### src/rtl/time_set_controller_pkg.sv
// Shared state encodings and defaults for the clock front-panel controller.
package time_set_controller_pkg;

  typedef enum logic [1:0] {
    ST_RUN     = 2'd0,
    ST_SET_HR  = 2'd1,
    ST_SET_MIN = 2'd2
  } state_t;

  localparam int DEFAULT_DEBOUNCE  = 500000;
  localparam int DEFAULT_TIMEOUT_S = 10;

  // Button slots in the conditioned press vector.
  localparam int NUM_BTN  = 3;
  localparam int BTN_MODE = 0;
  localparam int BTN_UP   = 1;
  localparam int BTN_DOWN = 2;

endpackage

### src/rtl/time_set_controller_button_conditioner.sv
// One push-button: 2-FF synchronizer, debounce counter, rising-edge press pulse.
module button_conditioner
  import time_set_controller_pkg::*;
#(
  parameter int DEBOUNCE_CYCLES = DEFAULT_DEBOUNCE
) (
  input  logic clk,
  input  logic reset,
  input  logic btn_raw,
  output logic press
);

  localparam int CW = $clog2(DEBOUNCE_CYCLES);
  localparam logic [CW-1:0] CNT_LAST = CW'(DEBOUNCE_CYCLES - 1);

  logic          r_sync1, r_sync2;
  logic          r_stable, r_stable_d;
  logic          r_press;
  logic [CW-1:0] r_cnt;

  always_ff @(posedge clk or negedge reset) begin
    if (!reset) begin
      r_sync1    <= 1'b0;
      r_sync2    <= 1'b0;
      r_stable   <= 1'b0;
      r_stable_d <= 1'b0;
      r_press    <= 1'b0;
      r_cnt      <= '0;
    end else begin
      r_sync1    <= btn_raw;
      r_sync2    <= r_sync1;
      r_stable_d <= r_stable;
      r_press    <= r_stable & ~r_stable_d;
      // Any return to agreement restarts the count, so short glitches never land.
      if (r_sync2 == r_stable) begin
        r_cnt <= '0;
      end else if (r_cnt == CNT_LAST) begin
        r_stable <= r_sync2;
        r_cnt    <= '0;
      end else begin
        r_cnt <= r_cnt + CW'(1);
      end
    end
  end

  assign press = r_press;

endmodule

### src/rtl/time_set_controller.sv
// Time-set front panel: conditions mode/up/down buttons and runs the RUN/SET_HR/SET_MIN FSM
// with an idle timeout that drops back to RUN.
module time_set_controller
  import time_set_controller_pkg::*;
#(
  parameter int DEBOUNCE_CYCLES = DEFAULT_DEBOUNCE,
  parameter int TIMEOUT_S       = DEFAULT_TIMEOUT_S
) (
  input  logic clk,
  input  logic reset,
  input  logic btn_mode,
  input  logic btn_up,
  input  logic btn_down,
  input  logic tick_1hz,
  output logic run_en,
  output logic sel_hour,
  output logic sel_min,
  output logic inc_hour,
  output logic dec_hour,
  output logic inc_min,
  output logic dec_min,
  output logic timeout_evt
);

  localparam int IW = $clog2(TIMEOUT_S + 1);
  localparam logic [IW-1:0] IDLE_LAST = IW'(TIMEOUT_S - 1);

  logic [NUM_BTN-1:0] w_raw;
  logic [NUM_BTN-1:0] w_press;

  assign w_raw = {btn_down, btn_up, btn_mode};

  for (genvar g = 0; g < NUM_BTN; g++) begin : g_btn
    button_conditioner #(
      .DEBOUNCE_CYCLES(DEBOUNCE_CYCLES)
    ) u_cond (
      .clk    (clk),
      .reset  (reset),
      .btn_raw(w_raw[g]),
      .press  (w_press[g])
    );
  end

  logic w_mode, w_up, w_dn, w_up_only, w_dn_only;

  assign w_mode    = w_press[BTN_MODE];
  assign w_up      = w_press[BTN_UP];
  assign w_dn      = w_press[BTN_DOWN];
  assign w_up_only = w_up & ~w_dn;
  assign w_dn_only = w_dn & ~w_up;

  state_t        r_state;
  logic [IW-1:0] r_idle;
  logic          r_inc_hour, r_dec_hour, r_inc_min, r_dec_min, r_timeout;

  always_ff @(posedge clk or negedge reset) begin
    if (!reset) begin
      r_state    <= ST_RUN;
      r_idle     <= '0;
      r_inc_hour <= 1'b0;
      r_dec_hour <= 1'b0;
      r_inc_min  <= 1'b0;
      r_dec_min  <= 1'b0;
      r_timeout  <= 1'b0;
    end else begin
      r_inc_hour <= 1'b0;
      r_dec_hour <= 1'b0;
      r_inc_min  <= 1'b0;
      r_dec_min  <= 1'b0;
      r_timeout  <= 1'b0;
      case (r_state)
        ST_RUN: begin
          r_idle <= '0;
          if (w_mode) r_state <= ST_SET_HR;
        end
        ST_SET_HR, ST_SET_MIN: begin
          // Priority: mode, then up/down (which also restarts idle), then timeout tick.
          if (w_mode) begin
            r_state <= (r_state == ST_SET_HR) ? ST_SET_MIN : ST_RUN;
            r_idle  <= '0;
          end else if (w_up | w_dn) begin
            r_idle <= '0;
            if (r_state == ST_SET_HR) begin
              r_inc_hour <= w_up_only;
              r_dec_hour <= w_dn_only;
            end else begin
              r_inc_min <= w_up_only;
              r_dec_min <= w_dn_only;
            end
          end else if (tick_1hz) begin
            if (r_idle == IDLE_LAST) begin
              r_state   <= ST_RUN;
              r_timeout <= 1'b1;
              r_idle    <= '0;
            end else begin
              r_idle <= r_idle + IW'(1);
            end
          end
        end
        default: begin
          r_state <= ST_RUN;
          r_idle  <= '0;
        end
      endcase
    end
  end

  assign run_en      = (r_state == ST_RUN);
  assign sel_hour    = (r_state == ST_SET_HR);
  assign sel_min     = (r_state == ST_SET_MIN);
  assign inc_hour    = r_inc_hour;
  assign dec_hour    = r_dec_hour;
  assign inc_min     = r_inc_min;
  assign dec_min     = r_dec_min;
  assign timeout_evt = r_timeout;

endmodule
### config.mk
export PLATFORM = ihp-sg13g2
export DESIGN_NAME = time_set_controller
export DESIGN_NICKNAME = d
export VERILOG_FILES = /design/src/rtl/time_set_controller_pkg.sv /design/src/rtl/time_set_controller_button_conditioner.sv /design/src/rtl/time_set_controller.sv
export SDC_FILE = /design/constraint.sdc
export NUM_CORES = 1
export LEC_CHECK = 0
export BUFFER_PORTS_ARGS = -buffer_cell sg13g2_buf_1
export CAP_MARGIN = 20
export CORE_MARGIN = 35
export CORE_UTILIZATION = 47
export DETAILED_ROUTE_END_ITERATION = 10
export PLACE_DENSITY = 0.7
export SETUP_SLACK_MARGIN = 0.4
export SYNTH_ARGS = -nofsm -noshare
export SYNTH_HDL_FRONTEND = slang
export SYNTH_SLANG_ARGS = --single-unit
export TNS_END_PERCENT = 5
### constraint.sdc
create_clock -name clk -period 1.5 [get_ports clk]
set_input_delay 0.15 -clock clk [delete_from_list [all_inputs] [get_ports clk]]
set_output_delay 0.15 -clock clk [all_outputs]
set_load 0.02 [all_outputs]
# After elaboration in Yosys (flattened, before gate mapping)
# Cells that the tools add are included.
totals:
  regBits: 83
  output_inout_bits: 8
  word_cells: 102
classes:
  add_sub_neg: 4
  eq_ne: 14
  muxes: 39
  n_bitwise: 14
  n_reduce_logical: 6
op_table:
  columns: ["op", "n"]
  rows:
  - ["19-bit 2-to-1 mux", 6]
  - ["19-bit by 1-bit adder with 19-bit output, second input constant", 3]
  - ["19-bit == test, second input constant", 3]
  - ["1-bit 2-to-1 mux", 21]
  - ["4-bit 2-to-1 mux", 5]
  - ["2-bit 2-to-1 mux", 6]
  - ["3-bit by 2-bit inequality test with 1-bit output, second input constant", 3]
  - ["1-bit NOT", 8]
  - ["2-bit AND reduction", 3]
  - ["1-bit bitwise AND", 5]
  - ["4-bit by 1-bit adder with 4-bit output, second input constant", 1]
  - ["4-bit == test, second input constant", 1]
  - ["4-bit by 3-bit inequality test with 1-bit output, second input constant", 1]
  - ["2-bit case mux with 2 select lines", 1]
  - ["4-bit AND reduction", 1]
  - ["1-bit == test", 3]
  - ["2-bit by 1-bit == test with 1-bit output, second input constant", 1]
  - ["2-bit == test, second input constant", 1]
  - ["2-bit zero test", 1]
  - ["2-bit by 1-bit inequality test with 1-bit output, second input constant", 1]
  - ["2-bit OR reduction", 1]
  - ["1-bit OR", 1]

# Logic depth before layout (Yosys ltp)
# Gate-level depths: netlist (run 1).
logic_depth:
  word_depth: 6
  depth_mapped: 5
  depth_no_buf: 4

# Modules after synthesis
# Synthesis (run 1) repeated with hierarchy kept, for this count alone.
unflattened:
  hier_cells: 373
  hier_area_um2: 6965.5
modules_own_cells:
  columns: ["module", "instances", "cells_each", "area_each_um2", "seq_area_each_um2"]
  rows:
  - ["button_conditioner", 3, 108, 2021.2, 1175.7]
  - ["time_set_controller", 1, 49, 901.8, 538.9]

# Worst setup path after synthesis (run 1)
# OpenSTA, ideal clock, no wires.
synth_path:
  kind: "reg-to-reg"
  from: "register g_btn[0].u_cond.r_cnt[1]"
  to: "register g_btn[0].u_cond.r_cnt[17]"
  arrival_time_ns: 0.884
  t_required_ns: 1.375
  setup_slack_ns: 0.491
  stages_incl_launch_ff: 6
  n_path_buf: 1
  synth_period_minus_slack_ns: 1.009
  cell_sequence: "dfrbpq_1 nand4_1 buf_2 or4_1 or3_1 a21oi_1"
synth_between:
  elab_chain_len: 3
  elab_cells_between_ends: 4
  cone_classes: "add/sub (1); eq/ne (1); mux (2)"
synth_lines:
  columns: ["item", "line", "rtl"]
  rows:
  - ["start, declared", "time_set_controller_button_conditioner.sv:19", "logic [CW-1:0] r_cnt;"]
  - ["start signal, assigned", "time_set_controller_button_conditioner.sv:41", "r_cnt <= r_cnt + CW'(1);"]
  - ["19-bit by 1-bit adder with 19-bit output / 19-bit == test (equally long branches)", "time_set_controller_button_conditioner.sv:41, time_set_controller_button_conditioner.sv:37", null]
  - ["19-bit 2-to-1 mux *", "time_set_controller_button_conditioner.sv:37", "end else if (r_cnt == CNT_LAST) begin"]
  - ["19-bit 2-to-1 mux *", "time_set_controller_button_conditioner.sv:35", "if (r_sync2 == r_stable) begin"]
# Every way passes the cells marked *; elsewhere a longest branch is shown, timed or not.
# A chain may end at the register's enable or synchronous reset.

# Worst setup path after layout (run 1)
layout_path:
  from: "register g_btn[2].u_cond.r_cnt[2]"
  to: "register g_btn[2].u_cond.r_cnt[17]"
layout_between:
  elab_chain_len: 3
  elab_cells_between_ends: 4
  cone_classes: "add/sub (1); eq/ne (1); mux (2)"
layout_lines:
  columns: ["item", "line"]
  rows:
  - ["start, declared", "time_set_controller_button_conditioner.sv:19"]
  - ["start signal, assigned", "time_set_controller_button_conditioner.sv:41"]
  - ["19-bit by 1-bit adder with 19-bit output / 19-bit == test (equally long branches)", "time_set_controller_button_conditioner.sv:41, time_set_controller_button_conditioner.sv:37"]
  - ["19-bit 2-to-1 mux *", "time_set_controller_button_conditioner.sv:37"]
  - ["19-bit 2-to-1 mux *", "time_set_controller_button_conditioner.sv:35"]
# Marked as above.

==> results.py, run 1 <==
metrics = {
    "run_status": {
        "status": "complete, but fails checks",
        "violations": "fanout limit",
    },
    "layout": {
        "post-route-util_pct": 55.5,
        "seqCellArea_sq_um": 4080,
        "nFillCells": 746,
        "antenna_cells": 0,
        "areaGrowthSynthToFinish_pct": 13.0,
        "multi_input_area_sq_um": 2830,
        "fin_nets": 443,
        "drive_above_1_share_pct": 9.82,
    },
    "pwr": {
        "p_sw_uw": 643,
        "finalPower_mw": 4.52,
        "seq_power_share_pct": 67.1,
        "power_frac_comb_pct": 1.8,
        "p_sw_share_pct": 14.2,
        "peakVddDrop_mv": 10.2,
        "p_int_mw": 3.88,
        "p_leak_nw": 436,
        "pwr_density_cell_nw_per_um2": 570,
        "clkPwrFrac_pct": 31.1,
    },
    "drt": {
        "wirelength_mm": 9.81,
        "vias": 2833,
        "ant_nets": 0,
        "avgRoutedWirePerCell_um": 21.9,
        "dr.first_iter.drc_count": 88,
        "via_per_inst": 6.32,
        "drc": 0,
        "first_pass_iters": 5,
    },
    "placement": {
        "place.gp.congestion": 0.486,
        "io_buffers": 13,
        "hpwlAfterDp_mm": 6.92,
    },
    "critical_path": {
        "crit_chain": "nand4_1 > buf_2 > or3_1 > nor3_1 > nor4_1",
        "criticalPathCategory": "reg -> reg",
        "end_kind": "flip-flop",
        "cp.arrival_ns": 1.31,
        "r2r_end": "g_btn[2].u_cond.r_cnt[17]",
        "crit_path_max_fanout": 7,
        "r2r-start": "g_btn[2].u_cond.r_cnt[2]",
        "max_stage_delay_ns": 0.22,
        "rr_worst_depth": 5,
        "cpMaxStageDelayCell": "dfrbpq_1",
        "cp-start-kind": "flip-flop",
        "required_ns": 1.72,
        "r2r_setup_slack_ns": 0.41,
    },
    "clock_tree": {
        "cts.sink_count": 83,
        "clock_latency_ns": 0.34,
        "cts_root_buffer": "buf_4",
        "cts_buffers": 17,
        "cts_tree": "done",
        "htreeDepth": 4,
        "clkTransAtPathRegs_ns": 0.04,
        "clockBufferDepth": 2,
    },
    "sta": {
        "skew_ns": 0.00426,
        "maxSlewViolCount": 0,
        "setup_viol": 0,
        "drv_fanout": 1,
        "period_needed_ns": 1.09,
        "worstMarginPinSlew_ns": 0.311,
        "relSlewSlack_pct": 87.6,
        "rsz0062_at_grt": "yes",
        "fmax_mhz": 916,
        "fin_setup_tns_ns": 0,
        "fin_crit_sh_pct": 72.8,
        "finalHoldViolCount": 0,
    },
    "die": {
        "tapcell.inserted": 0,
        "num_rows": 31,
        "initial_utilization_pct": 49.1,
        "core_sq_um": 14300,
        "io_pins": 14,
        "die-area_sq_um": 37000,
        "chipWidth_um": 192,
        "dieHeight_um": 192,
    },
    "global_route": {
        "grt_max_degree": 17,
        "first_global_vias": 2749,
        "antenna_found_initial": 0,
        "grt_pass1_wl_mm": 15.9,
        "grtUsageTotal_pct": 3.66,
        "gr-total-overflow": 0,
    },
    "synth": {
        "ys.flop_type": "dfrbpq_1",
        "syn-cell-area_sq_um": 7020,
        "ys_top_cells_by_area": "dfrbpq_1, xnor2_1, nor2_1, xor2_1, nor4_1",
        "synth.distinct_cells": 26,
        "synth_seq_area_share_pct": 57.9,
        "synth_area_leader_cell": "dfrbpq_1",
        "syn_nets": 381,
        "synth_top_area_share_pct": 57.9,
        "syn_avg_cell_area_sq_um": 18.7,
        "yosysWarnings": 1,
        "netlist_instances": 375,
        "synth-seq-cells": 83,
    },
    "worst_hold_path": {
        "hold_path_class": "in -> reg",
        "min_path_cells": 3,
        "hold_path_end": "r_idle[0]",
        "min_from": "tick_1hz",
    },
    "flow_run": {
        "drv_cap": 0,
    },
}
==> placed cells by master (no fill, tap or decap), drive strengths merged <==
cell,netlist,layout
and2,5,5
nand3,15,15
and3,2,2
o21ai,12,12
mux2,3,3
dlygate4sd3,0,3
or4,1,1
nand2,15,15
nor2b,7,7
a21o,5,5
xor2,19,19
nand3b,2,2
nor2,55,55
xnor2,29,29
buf,12,69
dfrbpq,83,83
nand2b,9,9
inv,14,27
nand4,16,16
or3,7,7
or2,3,3
nor3,13,13
and4,13,13
nor4,21,21
a21oi,14,14
==> metal layers <==
| layer | vias up | GRT usage, % | wire [um] |
|---|---|---|---|
| Metal1 | 1508 | - | - |
| Metal2 | 1281 | 8.96 | 5380 |
| Metal4 | 0 | 0 | 143 |
| Metal3 | 44 | 5.98 | 4280 |
| Metal5 | - | 0 | 0 |
==> flip-flops by register name (all words and copies together), names as in the netlist, 2 cells and up <==
name                     cells
g_btn.u_cond.r_stable_d      3
r_state                      2
g_btn.u_cond.press           3
r_idle                       4
g_btn.u_cond.r_cnt          57
g_btn.u_cond.r_stable        3
g_btn.u_cond.r_sync2         3
g_btn.u_cond.r_sync1         3
==> power by group through the flow <==
stage / clock [mW] / combinational [mW] / sequential, mW
after floorplan: 0 / 0.0287 / 3.06
after global placement: 0 / 0.0749 / 3.06
after detailed placement: 0 / 0.0771 / 3.06
after CTS: 1.44 / 0.0823 / 3.03
after global routing: 1.53 / 0.0934 / 3.03
final: 1.41 / 0.0818 / 3.03
==> synth_stat cells (7+ instances only) <==
cell type  number
a21oi_1        14
and4_1         13
buf_1           7
dfrbpq_1       83
inv_1          14
nand2_1        15
nand2b_1        9
nand3_1        15
nand4_1        16
nor2_1         55
nor2b_1         7
nor3_1         12
nor4_1         21
o21ai_1        12
or3_1           7
xnor2_1        29
xor2_1         19
==> per-stage QoR <==
step / hold slack [ns] / instance area, sq um / instances / setup slack (ns)
after detailed placement: 0.188 / 7200 / 400 / 0.307
final: 0.0229 / 7930 / 448 / 0.408
after global placement: 0.186 / 7200 / 400 / 0.342
after global routing: 0.0232 / 7930 / 448 / 0.344
after floorplan: 0.182 / 7020 / 375 / 0.491
after CTS: 0.0148 / 7760 / 436 / 0.355
==> worst max-delay path by stage <==
stage	startpoint	end	slack, ns	cells past startpoint
6_report	g_btn[2].u_cond.r_cnt[2]	g_btn[2].u_cond.r_cnt[17]	0.41	5
5_1_grt	g_btn[2].u_cond.r_cnt[2]	g_btn[2].u_cond.r_cnt[17]	0.34	5
4_1_cts	g_btn[2].u_cond.r_cnt[15]	g_btn[2].u_cond.r_stable	0.35	4
3_5_place_dp	g_btn[2].u_cond.r_cnt[5]	g_btn[2].u_cond.r_cnt[17]	0.31	4
3_3_place_gp	g_btn[2].u_cond.r_cnt[5]	g_btn[2].u_cond.r_cnt[18]	0.34	4
2_1_floorplan	g_btn[0].u_cond.r_cnt[1]	g_btn[0].u_cond.r_cnt[17]	0.49	5
==> kinds of logic (layout without fill, tap and decap cells) <==
kind of cell    after synthesis  after routing  synth area share (%)
buf+inv                      26             99                  2.45
simple gates                184            184                  24.7
mux                           3              3                 0.775
compound gates               31             31                  4.26
flops                        83             83                  57.9
xor+xnor                     48             48                  9.92
==> worst max-delay path: cells and delay by family, from the launching register on <==
kind	cells	cell delay, ns
simple gates	4	0.59
buf+inv	1	0.16
flops	1	0.22
==> area by class of cell <==
class | count | area share [%]
clock buffer | 17 | 4.94
clock inverter | 13 | 0.892
inverter | 14 | 0.961
multi-input combinational | 266 | 35.7
sequential | 83 | 51.4
timing repair buffer | 55 | 6.13
==> what timing repair did <==
item                                    in CTS  in global routing
endpoints found under the setup margin      15                 32
resized for setup                            3                 16
endpoints found under the hold margin        3                  0
hold buffers                                 3                  0
setup buffers                                3                 12
pin swaps                                    3                  9
Power figures use the tool's default switching activity.
==> inputs of run 2 (changes only) <==
- clock period: 1.5 -> 1.1 ns (I/O delays scaled with it)
==> results.py, run 2 (synthesis gave the netlist of run 1 again) <==
metrics = {
    "clock_tree": {
        "htreeDepth": 4,
        "clock_latency_ns": 0.34,
        "clkTransAtPathRegs_ns": 0.03,
        "clockBufferDepth": 2,
        "cts_buffers": 17,
        "cts.sink_count": 83,
        "cts_root_buffer": "buf_4",
        "cts_tree": "done",
    },
    "placement": {
        "place.gp.congestion": 0.492,
        "pre_cts_ws_ns": 0.00528,
        "hpwlAfterDp_mm": 7.45,
        "io_buffers": 13,
    },
    "drt": {
        "avgRoutedWirePerCell_um": 22.6,
        "top_layer": "Metal4",
        "drc": 0,
        "wirelength_mm": 11.0,
        "metal4WireLength_um": 250,
        "vias": 3020,
        "dr_wl_metal3_mm": 4.72,
        "ant_nets": 0,
        "dr.first_iter.drc_count": 90,
        "first_pass_iters": 4,
        "via_per_inst": 6.20,
        "drt-metal2-wl_mm": 6.03,
    },
    "pwr": {
        "pwr_density_cell_nw_per_um2": 724,
        "p_leak_nw": 409,
        "power_frac_comb_pct": 2.7,
        "p_int_mw": 5.34,
        "seq_power_share_pct": 65.9,
        "finalPower_mw": 6.26,
        "clkPwrFrac_pct": 31.3,
        "p_sw_share_pct": 14.6,
        "peakVddDrop_mv": 13.8,
        "p_sw_uw": 917,
    },
    "critical_path": {
        "cpMaxStageDelayCell": "dfrbpq_1",
        "cp_top_family": "simple AND/OR/NAND/NOR gates",
        "cp-start-kind": "flip-flop",
        "criticalPathCategory": "reg -> reg",
        "cp.arrival_ns": 1.26,
        "crit_top_cell": "and4_1",
        "crit_path_max_fanout": 5,
        "end_kind": "flip-flop",
        "required_ns": 1.32,
        "critPathBufInv": 1,
        "crit_chain": "buf_2 > and4_1 > and2_1 > and4_1 > mux2_1",
        "max_stage_delay_ns": 0.19,
    },
    "sta": {
        "period_needed_ns": 1.04,
        "finalHoldViolCount": 0,
        "relSlewSlack_pct": 85.4,
        "layout_setup_ws_ns": 0.0614,
        "worstMarginPinSlew_ns": 0.366,
        "worst_hold_slack_ns": 0.0117,
        "fmax_mhz": 963,
        "skew_ns": 0.00506,
        "fin_crit_sh_pct": 94.4,
        "rsz0062_at_grt": "yes",
        "setup_viol": 0,
        "maxSlewViolCount": 0,
        "drv_fanout": 1,
    },
    "die": {
        "die-area_sq_um": 37000,
        "tapcell.inserted": 0,
        "io_pins": 14,
        "dieHeight_um": 192,
        "num_rows": 31,
        "initial_utilization_pct": 49.1,
        "chipWidth_um": 192,
        "core_sq_um": 14300,
    },
    "layout": {
        "antenna_cells": 0,
        "mostFrequentLayoutCells": "dfrbpq_1, buf_1, nor2_1",
        "post-route-util_pct": 60.6,
        "top_regs": "g_btn.u_cond.r_cnt x57, r_idle x4",
        "final_common_cell": "dfrbpq_1",
        "multi_input_area_sq_um": 2960,
        "fin_nets": 480,
        "nFillCells": 697,
        "seqCellArea_sq_um": 4110,
        "largest_reg_flops": 57,
        "largest_register": "g_btn.u_cond.r_cnt",
        "areaGrowthSynthToFinish_pct": 23.2,
        "drive_above_1_share_pct": 24.6,
    },
    "global_route": {
        "grt_pass1_wl_mm": 17.3,
        "grt_max_degree": 17,
        "first_global_vias": 3006,
        "gr-total-overflow": 0,
        "grtUsageTotal_pct": 3.99,
        "antenna_found_initial": 0,
    },
    "flow_run": {
        "drv_cap": 0,
    },
    "worst_hold_path": {
        "hold_path_class": "in -> reg",
    },
    "run_status": {
        "status": "complete, but fails checks",
        "violations": "fanout limit",
    },
}
[run 2: cell count changes in the layout (fill, tap and decap cells not counted), moves of 12 or more]
cell      previous run  this run
buf_2               11        23
dfrbpq_2             6        25
nor2_1              55        41
dfrbpq_1            77        58
nor2_2               0        14
buf_8               18        32
[run 2: worst min-delay path: stages]
cell     delay (ns)
buf_1          0.07
nand2_2        0.08
nor4_1         0.06
[run 2: per-stage QoR]
stage	area (sq um)	setup TNS, ns	std cells
2_1_floorplan	7030	0	375
3_3_place_gp	7500	0	434
3_5_place_dp	7500	0	434
4_1_cts	8190	0	480
5_1_grt	8650	-0.0266	487
6_report	8650	0	487
[run 2: timing repair]
action	4_1_cts	5_1_grt
endpoints found under the hold margin	4	0
setup endpoints to repair	75	76
resized for setup	13	89
pin swaps	8	60
setup buffers	10	7
hold buffers	4	0
[run 2: final timing paths]
kind / cells after the start / start / slack (ns) / to
max in group asynchronous: 3 / reset / 0.68 / g_btn[0].u_cond.r_sync1
max reg2reg: 5 / g_btn[2].u_cond.r_cnt[0] / 0.06 / g_btn[2].u_cond.r_stable
min in group asynchronous: 1 / reset / 0.12 / g_btn[1].u_cond.r_cnt[2]
min reg2reg: 0 / g_btn[1].u_cond.r_sync1 / 0.20 / g_btn[1].u_cond.r_sync2
min: 3 / tick_1hz / 0.01 / timeout_evt
max: 5 / g_btn[2].u_cond.r_cnt[0] / 0.06 / g_btn[2].u_cond.r_stable
[run 2: area by class of cell]
class / count / share of cell area, %
Clock inverter: 13 / 0.818
Multi-Input combinational cell: 266 / 34.2
Clock buffer: 19 / 4.70
Timing Repair Buffer: 92 / 11.8
Inverter: 14 / 1.01
Sequential cell: 83 / 47.5
[run 2: power by group through the flow]
stage               registers, mW  clock network [mW]  logic, mW
floorplan                    4.17                   0     0.0392
global placement             4.17                   0      0.126
detailed placement           4.17                   0      0.131
CTS                          4.12                2.00      0.149
global route                 4.13                2.13      0.189
finish                       4.13                1.96      0.171
[run 2: layer usage]
layer | track usage [%] | up-vias
Metal2 | 9.72 | 1370
Metal1 | - | 1587
Metal5 | 0 | -
Metal4 | 0.0356 | 0
Metal3 | 6.53 | 63
